File: src/rtl/gpio_bus_pkg.sv
// Shared definitions for the GPIO bus initiator: op/status codes, register map, FSM states.
package gpio_bus_pkg;

  localparam logic [1:0] OP_READ    = 2'b00;
  localparam logic [1:0] OP_WRITE   = 2'b01;
  localparam logic [1:0] OP_POLL    = 2'b10;
  localparam logic [1:0] OP_ILLEGAL = 2'b11;

  localparam logic [1:0] ST_OK      = 2'b00;
  localparam logic [1:0] ST_TIMEOUT = 2'b01;
  localparam logic [1:0] ST_ILLEGAL = 2'b10;

  localparam logic [1:0] ADDR_GPI1 = 2'd0;
  localparam logic [1:0] ADDR_GPI2 = 2'd1;
  localparam logic [1:0] ADDR_GPO1 = 2'd2;
  localparam logic [1:0] ADDR_GPO2 = 2'd3;

  typedef enum logic [1:0] {StIdle, StIssue, StGap, StResp} state_e;

endpackage

File: src/rtl/gpio_poll_timer.sv
// Gap and attempt counters used to pace and bound poll sequences.
module gpio_poll_timer #(
  parameter int unsigned POLL_GAP = 4,
  parameter int unsigned POLL_MAX = 16
) (
  input  logic clk,
  input  logic rst,
  input  logic start,
  input  logic issue_done,
  input  logic gap_active,
  output logic gap_done,
  output logic attempts_exhausted
);

  localparam int unsigned AW = $clog2(POLL_MAX + 1);
  localparam int unsigned GW = (POLL_GAP > 0) ? $clog2(POLL_GAP + 1) : 1;
  localparam logic [GW-1:0] GapLast = GW'((POLL_GAP > 0) ? POLL_GAP - 1 : 0);
  localparam logic [AW-1:0] AttLast = AW'(POLL_MAX - 1);

  logic [AW-1:0] attempts_q;
  logic [GW-1:0] gap_q;

  always_ff @(posedge clk or posedge rst) begin
    if (rst) begin
      attempts_q <= '0;
      gap_q      <= '0;
    end else if (start) begin
      attempts_q <= '0;
      gap_q      <= '0;
    end else if (issue_done) begin
      attempts_q <= attempts_q + 1'b1;
      gap_q      <= '0;
    end else if (gap_active) begin
      gap_q <= gap_q + 1'b1;
    end
  end

  assign gap_done = (gap_q == GapLast);
  // Flags that the read currently being issued is the last one allowed.
  assign attempts_exhausted = (attempts_q == AttLast);

endmodule

File: src/rtl/gpio_bus_master.sv
// Bus initiator for the GPIO register map: single reads/writes and poll-until-match.
module gpio_bus_master
  import gpio_bus_pkg::*;
#(
  parameter int unsigned WIDTH    = 32,
  parameter int unsigned POLL_GAP = 4,
  parameter int unsigned POLL_MAX = 16
) (
  input  logic             clk,
  input  logic             rst,
  input  logic             cmd_valid,
  output logic             cmd_ready,
  input  logic [1:0]       cmd_op,
  input  logic [1:0]       cmd_addr,
  input  logic [WIDTH-1:0] cmd_wdata,
  input  logic [WIDTH-1:0] cmd_mask,
  output logic             rsp_valid,
  input  logic             rsp_ready,
  output logic [WIDTH-1:0] rsp_data,
  output logic [1:0]       rsp_status,
  output logic             bus_we,
  output logic [1:0]       bus_a,
  output logic [WIDTH-1:0] bus_wd,
  input  logic [WIDTH-1:0] bus_rd
);

  state_e           state_q;
  logic [1:0]       op_q;
  logic [WIDTH-1:0] wdata_q;
  logic [WIDTH-1:0] mask_q;
  logic             gap_done;
  logic             attempts_exhausted;
  logic             poll_match;

  assign cmd_ready  = (state_q == StIdle);
  assign poll_match = ((bus_rd ^ wdata_q) & mask_q) == '0;

  gpio_poll_timer #(
    .POLL_GAP (POLL_GAP),
    .POLL_MAX (POLL_MAX)
  ) u_timer (
    .clk                (clk),
    .rst                (rst),
    .start              (cmd_valid && cmd_ready),
    .issue_done         ((state_q == StIssue) && (op_q == OP_POLL)),
    .gap_active         (state_q == StGap),
    .gap_done           (gap_done),
    .attempts_exhausted (attempts_exhausted)
  );

  always_ff @(posedge clk or posedge rst) begin
    if (rst) begin
      state_q    <= StIdle;
      op_q       <= OP_READ;
      wdata_q    <= '0;
      mask_q     <= '0;
      bus_we     <= 1'b0;
      bus_a      <= '0;
      bus_wd     <= '0;
      rsp_valid  <= 1'b0;
      rsp_data   <= '0;
      rsp_status <= ST_OK;
    end else begin
      unique case (state_q)
        StIdle: begin
          if (cmd_valid) begin
            op_q    <= cmd_op;
            wdata_q <= cmd_wdata;
            mask_q  <= cmd_mask;
            if (cmd_op == OP_ILLEGAL) begin
              // Rejected without touching the bus.
              state_q    <= StResp;
              rsp_valid  <= 1'b1;
              rsp_data   <= '0;
              rsp_status <= ST_ILLEGAL;
            end else begin
              state_q <= StIssue;
              bus_a   <= cmd_addr;
              bus_wd  <= cmd_wdata;
              bus_we  <= (cmd_op == OP_WRITE);
            end
          end
        end
        StIssue: begin
          bus_we <= 1'b0;
          if (op_q == OP_POLL) begin
            rsp_data <= bus_rd;
            if (poll_match) begin
              state_q    <= StResp;
              rsp_valid  <= 1'b1;
              rsp_status <= ST_OK;
            end else if (attempts_exhausted) begin
              state_q    <= StResp;
              rsp_valid  <= 1'b1;
              rsp_status <= ST_TIMEOUT;
            end else if (POLL_GAP == 0) begin
              state_q <= StIssue;
            end else begin
              state_q <= StGap;
            end
          end else begin
            state_q    <= StResp;
            rsp_valid  <= 1'b1;
            rsp_status <= ST_OK;
            rsp_data   <= (op_q == OP_WRITE) ? '0 : bus_rd;
          end
        end
        StGap: begin
          if (gap_done) state_q <= StIssue;
        end
        StResp: begin
          if (rsp_ready) begin
            state_q   <= StIdle;
            rsp_valid <= 1'b0;
          end
        end
        default: state_q <= StIdle;
      endcase
    end
  end

endmodule

File: config.mk
export PLATFORM = asap7
export DESIGN_NAME = gpio_bus_master
export DESIGN_NICKNAME = d
export VERILOG_FILES = /design/src/rtl/gpio_bus_pkg.sv /design/src/rtl/gpio_poll_timer.sv /design/src/rtl/gpio_bus_master.sv
export SDC_FILE = /design/constraint.sdc
export NUM_CORES = 1
export LEC_CHECK = 0
export BUFFER_PORTS_ARGS = -buffer_cell BUFx2_ASAP7_75t_R
export CAP_MARGIN = 20
export CORE_MARGIN = 1.5
export CORE_UTILIZATION = 60
export CORNER = BC
export CTS_BUF_LIST = BUFx8_ASAP7_75t_R
export DETAILED_ROUTE_END_ITERATION = 6
export PLACE_DENSITY = 0.88
export SLEW_MARGIN = 30
export SYNTH_ARGS = -nofsm -noshare
export SYNTH_HDL_FRONTEND = slang
export SYNTH_SLANG_ARGS = --single-unit
File: constraint.sdc
# times in ps, capacitances in fF
create_clock -name clk -period 899 [get_ports clk]
set_clock_uncertainty 5 [all_clocks]
set_input_delay 134.85 -clock clk [delete_from_list [all_inputs] [get_ports clk]]
set_output_delay 134.85 -clock clk [all_outputs]
set_load 0.5 [all_outputs]
==> reports/results.tsv, run 1 <==
metric	value	unit
Top Ports	175	
WHS Endpoint	rsp_valid	
CP Data Required Time	925	ps
Post-Synthesis Cells	609	
Core ar.	162	µm²
Internal	0.793	mW
crit-path max cell delay	62	ps
Netlist cell types	26	
vias in the first global route	6400	
GR Overflow Total	0	
Yosys reg bits	146	
# setup viols final	0	
Die Span X	15.8	µm
Post-CTS Resized	0	
leak pwr	59.9	nW
max_slew headroom	0.293	
Final nets	1025	
end-of-flow core utilization	0.764	
htree depth	4	
CTS tree	built	
Routed WL	2110	µm
Critical Path Slowest Stage Cell	AO21x2	
sequential fraction of the synthesis area	0.559	
number of remaining DRC errors	0	
syn_area_per_cell	0.163	µm²
post-DP HPWL	1560	µm
synth top area cells	DFFASRHQNx1, OA21x2, NAND2x1	
Worst Setup Slack, final	573	ps
CP max FO	139	
asr flop ratio synth	1.00	
HP Start	rsp_valid	
Clock transition at path regs	13	ps
DRT Pass-1 Iters	4	
PwrDens	9470	nW/µm²
Worst setup EP type	flop	
Sink Count	146	
post-layout minimum cycle time	326	ps
TritonCTS Buffers	17	
most numerous cell in the Yosys netlist	DFFASRHQNx1	
CTS Hold Bufs	0	
CTS Buffer Depth	2	
Critical Setup Path Class	in -> reg	
crit share post-route	0.362	
clock network fraction of design power	0.175	
Clock Latency Late Sink	47	ps
Slew Limit Fails	0	
hold path depth	1	
post-synth top area share	0.559	
fin cells	1027	
switching part of the total power	0.325	
Routed wire per std cell	2.06	µm
largest net degree at the start of global routing	140	
leading area contributor after synthesis	DFFASRHQNx1	
Die H	15.8	µm
postcts setup bufs	0	
placed cells	996	
synthesized area	99.0	µm²
global-route usage over all layers	0.105	
RSZ-0062 raised after global routing	no	
Routed Antenna Nets	0	
Max Fclk	3070	MHz
Vias/cell	6.57	
outcome	completed	
final hold violations	0	
Tightest Pin Transition	226	ps
Starting Density	0.610	
worst min path class	reg -> reg	
die area	251	µm²
area grow syn2layout	25.3	%
crit start category	primary input	
Final Power	1.18	mW
routed vias	6751	
final instance area	124	µm²
critical path arrival	352	ps
pre-CTS setup slack	525	ps
Net Sw Power	0.382	mW
Post-DP Area	120	µm²
Syn. warnings	1	
clk root buf	BUFx8	
maxcap violations	0	
Top FF cell, synth	DFFASRHQNx1	
Starting DRT DRC Count	245	
worst reg2reg path startpoint	state_q[1]	
Peak VDD IR	2.50	mV
global-route wire length before repair	3330	µm
Synth top cells by count	DFFASRHQNx1, OA21x2, NAND2x1	
RD Place Congestion	0.562	
Sequential Power Share	0.414	
crit path cell chain	BUFx2 -> NAND2x2 -> BUFx6f -> AO21x2 -> BUFx16f -> NAND2x1 -> OA21x2	
r2r endpoint	bus_wd[10]	
Min Hold Slack	35.4	ps
PortBufs	174	
Worst R2R Setup Slack	576	ps
setup TNS	0	ps
fraction of layout cells with a size suffix above 1	0.386	
Logic pwr share	0.412	
Reg2Reg Depth	7	
n_diodes	0	
row count	47	
per-layer routing:
| metal | vias to the layer above | track usage | wire length [µm] |
|---|---|---|---|
| M6 | 0 | 0 | 0 |
| M7 | - | 0 | 0 |
| M5 | 0 | 0.0438 | 143 |
| M4 | 127 | 0.0421 | 260 |
| M2 | 3654 | 0.225 | 685 |
| M3 | 504 | 0.206 | 1020 |
| M1 | 2466 | - | - |
kinds of logic after synthesis:
logic type             after synthesis  synth area share
flip-flops                         146             0.559
AO/OA/AOI/OAI                      173             0.195
XOR/XNOR                            34            0.0552
other                                1          0.000442
buffers and inverters              114            0.0620
AND/OR/NAND/NOR                    141             0.129
critical path, delay by kind of cell:
family,cells,cell delay (ps)
buf+inv,3,92
compound gates,2,78
simple gates,2,22
placed cells by master, fill, tap and decap left out, drive strengths merged:
master and instances:
AND2 6, AND3 11, AND4 4, AO21 11, AO22 34, AOI21 2, BUF 201, DFFASRHQN 146
INV 92, NAND2 102, NAND3 1, NOR2 2, OA21 106, OAI21 4, OAI22 16, OR2 1
OR3 6, OR4 6, OR5 2, TIEHI 146, XNOR2 1, XOR2 33
how the worst max path moves through the flow:
| stage | start | end | slack (ps) | cells past startpoint |
|---|---|---|---|---|
| 6_report | cmd_valid | bus_wd[10] | 573 | 7 |
| 3_3_place_gp | cmd_valid | bus_wd[10] | 479 | 5 |
| 2_1_floorplan | rst | bus_a[0] | 486 | 1 |
| 3_5_place_dp | cmd_valid | bus_wd[10] | 525 | 7 |
| 5_1_grt | state_q[1] | bus_wd[10] | 573 | 7 |
| 4_1_cts | cmd_valid | bus_wd[12] | 572 | 7 |
power groups by stage:
stage                     clock [mW]  sequential [mW]  combinational [mW]
after global placement             0            0.490               0.470
after detailed placement           0            0.490               0.481
after CTS                      0.206            0.486               0.484
final                          0.205            0.486               0.484
after floorplan                    0            0.480               0.387
after global routing           0.214            0.493               0.507
area by class of cell:
cell class | count | area, µm²
clock buffers | 22 | 3.85
clock inverters | 9 | 0.656
fillers | 766 | 38.3
inverters | 83 | 3.69
multi-input cells | 348 | 37.5
flip-flops and latches | 146 | 55.3
well taps | 94 | 2.74
tie cells | 146 | 6.39
repair buffers | 179 | 13.9
registers in the layout (all words and copies together) (netlist names):
register,flops
bus_a,2
bus_wd,32
rsp_data,32
state_q,2
bus_we,1
wdata_q,32
mask_q,32
u_timer.gap_q,3
op_q,2
u_timer.attempts_q,5
rsp_valid,1
rsp_status,2
No activity file was read; power rests on OpenSTA's default activity.
==> run 2, diff against run 1 <==
Settings changed: CORE_UTILIZATION 60 to 51, PLACE_DENSITY 0.88 to 0.8.
Clock period 899 ps to 280 ps, I/O delays scaled along.
==> run 2 against run 1 <==
Effect of this change:
- utilization down 11 points
- largest power group is now combinational cells
- highest routed layer unchanged
- via count down 0.40%
- cell area up 0.12%
- combinational power rose to 3.2 times the previous value
- first-iteration DRC count down 20%
- global-route usage down 1.5 points
- cell count up 1.2%
- the run now ends with slew limit, setup timing unresolved
- clock power rose to 3.0 times the previous value
- count of clock-buffer cells in the layout down 3
- die area up 14%
- non-clock buffer count up 6
- critical path depth down 1
==> reports/results.tsv, run 2 (synthesis results as in run 1) <==
metric	value	unit	change
global-route usage over all layers	0.0898		-0.0148
vias in the first global route	6291		-1.7%
worst min path class	in -> reg		
pre-CTS setup slack	57.0	ps	-468 ps
postcts setup bufs	0		unchanged
Final nets	1031		+0.59%
busiest grt layer	M2		
# fillers	995		+30%
die area	287	µm²	+14%
M3 usage	0.170		-0.0353
end-of-flow core utilization	0.650		-0.114
M2 WL	740	µm	+8.0%
PwrDens	30100	nW/µm²	+220%
n_diodes	0		unchanged
Vias/cell	6.47		-1.6%
Peak VDD IR	7.59	mV	+200%
global-route wire length before repair	3280	µm	-1.6%
DR WL M4	254	µm	-2.3%
largest net degree at the start of global routing	139		-0.71%
crit-path max cell delay	64	ps	+2 ps
fraction of layout cells with a size suffix above 1	0.388		+0.00262
Critical Path Slowest Stage Cell	DFFASRHQNx1		
Routed wire per std cell	2.03	µm	-1.1%
area grow syn2layout	25.5	%	
crit path cell chain	AND2x4 -> NAND2x2 -> BUFx24 -> AND3x1 -> AO21x1 -> AO22x1		
maxcap violations	0		unchanged
final hold violations	0		unchanged
Slew Limit Fails	85		+85
Clock Latency Late Sink	49	ps	+2 ps
GR Overflow Total	0		unchanged
Routed Antenna Nets	0		unchanged
Routed WL	2110	µm	about the same
commonest non-fill, non-tap cell in the layout	BUFx2		
Top Ports	175		unchanged
PortBufs	174		unchanged
Worst setup EP type	flop		
# setup viols final	50		+50
Worst Setup Slack, final	-66.5	ps	-640 ps
post-DP HPWL	1620	µm	+3.5%
crit start category	flop		
most frequent cells in the layout	BUFx2, DFFASRHQNx1, TIEHIx1, OA21x2, NAND2x1		
routed vias	6724		-0.40%
row count	51		+8.5%
max_slew headroom	-0.333		-0.627
critical path arrival	383	ps	+31 ps
CTS Hold Bufs	0		unchanged
M2 Use GR	0.200		-0.0250
Die H	16.9	µm	+6.9%
Bufs and invs on worst path	1		-2
Critical Setup Path Class	reg -> reg		
M3 WL	1000	µm	-1.9%
CTS Buffer Depth	2		unchanged
Starting DRT DRC Count	196		-20%
Post-DP Area	120	µm²	+0.41%
clk root buf	BUFx8		
crit share post-route	1.24		
DRT Pass-1 Iters	3		-1
RSZ-0062 raised after global routing	no		
Core ar.	191	µm²	+18%
M4 Usage GRT	0.0421		-0.0000814
crit-path leading delay family	simple AND/OR/NAND/NOR gates		
Post-CTS Resized	0		unchanged
failing checks	slew limit, setup timing		
number of remaining DRC errors	0		unchanged
htree depth	4		unchanged
outcome	finished, violations left		
Starting Density	0.518		-0.0915
final instance area	124	µm²	+0.12%
post-layout minimum cycle time	346	ps	
Tightest Pin Transition	427	ps	+201 ps
TritonCTS Buffers	17		unchanged
Sink Count	146		unchanged
CP Data Required Time	316	ps	-609 ps
Clock transition at path regs	13	ps	about the same
RD Place Congestion	0.550		-2.2%
leak pwr	59.7	nW	-0.33%
Max Fclk	2890	MHz	
CTS tree	built		
CP max FO	138		-0.72%
Die Span X	16.9	µm	+6.9%
==> run 2: changes by cell type in the layout (fill, tap and decap cells not counted), sizes merged <==
cell / before / now
INV: 92 / 93
BUF: 201 / 204
==> run 2: worst register-to-register path, delay by kind of cell (launching register included) <==
| kind | cells | stage delay (ps) |
|---|---|---|
| AOI/OAI and AO/OA | 2 | 34 |
| DFF | 1 | 64 |
| and+or+nand+nor | 3 | 214 |
| buffers and inverters | 1 | 24 |
==> run 2: final timing paths <==
check / to / cells after the start / startpoint / slack [ps]
max: u_timer.gap_q[0] / 6 / state_q[1] / -66
min: mask_q[18] / 2 / cmd_mask[18] / 3
max reg2reg: u_timer.gap_q[0] / 6 / state_q[1] / -66
min reg2reg: rsp_valid / 1 / rsp_valid / 35
max in group asynchronous: bus_wd[24] / 3 / rst / 192
min in group asynchronous: wdata_q[29] / 2 / rst / 5
==> run 2: layer usage <==
layer  vias up  share of wire
M7           -              0
M6           0              0
M5           0          0.054
M4         117           0.12
M3         479           0.47
M2        3653           0.35
M1        2475              -
==> run 2: report_power, final <==
| group | switching (mW) | leakage, nW | total [mW] | internal, mW |
|---|---|---|---|---|
| Combinational | 0.653 | 38.8 | 1.57 | 0.919 |
| Clock | 0.296 | 3.41 | 0.619 | 0.323 |
| Sequential | 0.269 | 17.5 | 1.55 | 1.28 |
| Total | 1.22 | 59.7 | 3.74 | 2.53 |
==> run 2: through the flow <==
step / setup TNS [ps] / hold WS [ps] / std cells / power, mW
after floorplan: 0 / 33.1 / 754 / 2.78
after global placement: 0 / 34.8 / 1009 / 3.10
after detailed placement: 0 / 35.3 / 1009 / 3.11
after CTS: 0 / 1.06 / 1038 / 3.73
after global routing: 0 / 0.478 / 1039 / 3.84
final: -2345 / 2.75 / 1039 / 3.74
==> run 2: cell type report <==
cell class	instances	area, µm²	share of cell area
clock buffers	19	3.32	0.0268
clock inverters	10	0.758	0.00610
inverters	83	3.69	0.0297
multi-input cells	348	37.5	0.302
flip-flops and latches	146	55.3	0.445
well taps	102	2.97	0.0239
tie cells	146	6.39	0.0514
repair buffers	185	14.2	0.114
==> run 3, diff against run 2 <==
Settings changed: REMOVE_ABC_BUFFERS set to 1.
==> run 3 against run 2 <==
Effect of this change:
- the flow still finishes with violations (slew limit, setup timing)
- sequential share of layout area down 0.35 points
- hold slack worse by 0.61 ps
- utilization is 0.51 points higher
- critical endpoint unchanged
- largest power group unchanged
==> reports/results.tsv, run 3 (synthesis results as in run 1) <==
metric	value	unit	change
Logic pwr share	0.420		about the same
Min Hold Slack	2.14	ps	-0.614 ps
Final Power	3.73	mW	-0.32%
crit share post-route	1.17		-0.0670
commonest non-fill, non-tap cell in the layout	BUFx2		
Die Span X	16.9	µm	unchanged
Post-CTS Resized	0		unchanged
clock network fraction of design power	0.165		about the same
n_diodes	0		unchanged
largest net degree at the start of global routing	139		unchanged
Worst setup EP type	flop		
Routed WL	2050	µm	-3.2%
global-route usage over all layers	0.0865		-0.00334
Worst Setup Slack, final	-47.7	ps	+18.8 ps
Clock transition at path regs	13	ps	about the same
clk root buf	BUFx8		
Top Ports	175		unchanged
end-of-flow core utilization	0.655		+0.00511
Die H	16.9	µm	unchanged
area grow syn2layout	26.5	%	
Routed Antenna Nets	0		unchanged
DR WL M4	276	µm	+8.7%
htree depth	4		unchanged
Slew Limit Fails	66		-22%
global-route wire length before repair	3170	µm	-3.2%
final hold violations	0		unchanged
Vias/cell	6.37		-1.6%
crit start category	flop		
vias in the first global route	6247		-0.70%
postcts setup bufs	0		unchanged
CTS Hold Bufs	0		unchanged
Final nets	1044		+1.3%
M2 WL	737	µm	-0.41%
# setup viols final	39		-22%
number of remaining DRC errors	0		unchanged
maxcap violations	0		unchanged
Sequential Power Share	0.415		about the same
Starting DRT DRC Count	126		-36%
Max Fclk	3050	MHz	+5.7%
Net Sw Power	1.21	mW	-0.50%
M3 WL	923	µm	-8.0%
Peak VDD IR	8.54	mV	+12%
CP max FO	138		unchanged
GR Overflow Total	0		unchanged
PwrDens	29800	nW/µm²	-1.1%
Internal	2.52	mW	-0.24%
DRT Pass-1 Iters	4		+1
leak pwr	60.2	nW	+0.95%
RSZ-0062 raised after global routing	no		
routed vias	6706		-0.27%
Highest Signal Layer	M5		
fin cells	1053		+1.3%
post-layout minimum cycle time	328	ps	-18.8 ps
outcome	finished, violations left		
RD Place Congestion	0.558		+1.6%
Core ar.	191	µm²	unchanged
Clock Latency Late Sink	49	ps	about the same
switching part of the total power	0.325		-0.000571
row count	51		unchanged
most frequent cells in the layout	BUFx2, DFFASRHQNx1, TIEHIx1, OA21x2, NAND2x1		
Sink Count	146		unchanged
TritonCTS Buffers	17		unchanged
CTS tree	built		
die area	287	µm²	unchanged
Critical Setup Path Class	reg -> reg		
post-DP HPWL	1500	µm	-7.2%
critical path arrival	364	ps	-19 ps
Routed wire per std cell	1.94	µm	-4.5%
worst min path class	in -> reg		
CP Data Required Time	316	ps	about the same
fraction of layout cells with a size suffix above 1	0.396		+0.00795
failing checks	slew limit, setup timing		
placed cells	1009		unchanged
PortBufs	174		unchanged
max_slew headroom	-0.122		+0.212
Starting Density	0.518		unchanged
CTS Buffer Depth	2		unchanged
Tightest Pin Transition	359	ps	-67.7 ps
-- run 3: cell type report --
cell class,count,area [µm²]
clock buffer,19,3.32
clock inverter,11,0.787
fill,954,65.9
inverter,83,3.69
multi-input combinational,348,37.5
sequential,146,55.3
tap,102,2.97
tie,146,6.39
timing repair buffer,198,15.2
-- run 3: routing by layer --
| metal | vias up | global-route usage |
|---|---|---|
| M7 | - | 0 |
| M5 | 0 | 0.0313 |
| M6 | 0 | 0 |
| M1 | 2504 | - |
| M3 | 470 | 0.152 |
| M2 | 3632 | 0.201 |
| M4 | 100 | 0.0473 |
-- run 3: through the flow --
| stage | cell area, µm² | worst slack [ps] | TNS (ps) |
|---|---|---|---|
| after detailed placement | 120 | 56.3 | 0 |
| after CTS | 124 | 54.1 | 0 |
| after global placement | 120 | 58.3 | 0 |
| final | 125 | -47.7 | -1087 |
| after global routing | 125 | 26.9 | 0 |
| after floorplan | 103 | -389 | -34637 |
-- run 3: worst max-delay path: stages (launching register included) --
cell,delay [ps]
DFFASRHQNx1,64
AND2x4,22
NAND2x2,9
BUFx24,24
AND3x1,47
AO21x1,16
AO22x1,19
-- run 3: worst paths after layout --
| path | startpoint | end | slack, ps | cells past startpoint |
|---|---|---|---|---|
| max in group asynchronous | rst | rsp_status[1] | 176 | 3 |
| min | cmd_mask[14] | mask_q[14] | 2 | 2 |
| max reg2reg | state_q[0] | u_timer.gap_q[0] | -48 | 6 |
| min reg2reg | rsp_valid | rsp_valid | 36 | 1 |
| max | state_q[0] | u_timer.gap_q[0] | -48 | 6 |
| min in group asynchronous | rst | bus_wd[27] | 4 | 2 |
-- run 3: power groups by stage --
| stage | clock network, mW | registers [mW] | logic [mW] |
|---|---|---|---|
| finish | 0.616 | 1.55 | 1.57 |
| detailed placement | 0 | 1.56 | 1.55 |
| global placement | 0 | 1.56 | 1.53 |
| floorplan | 0 | 1.55 | 1.26 |
| CTS | 0.622 | 1.55 | 1.55 |
| global route | 0.644 | 1.57 | 1.63 |
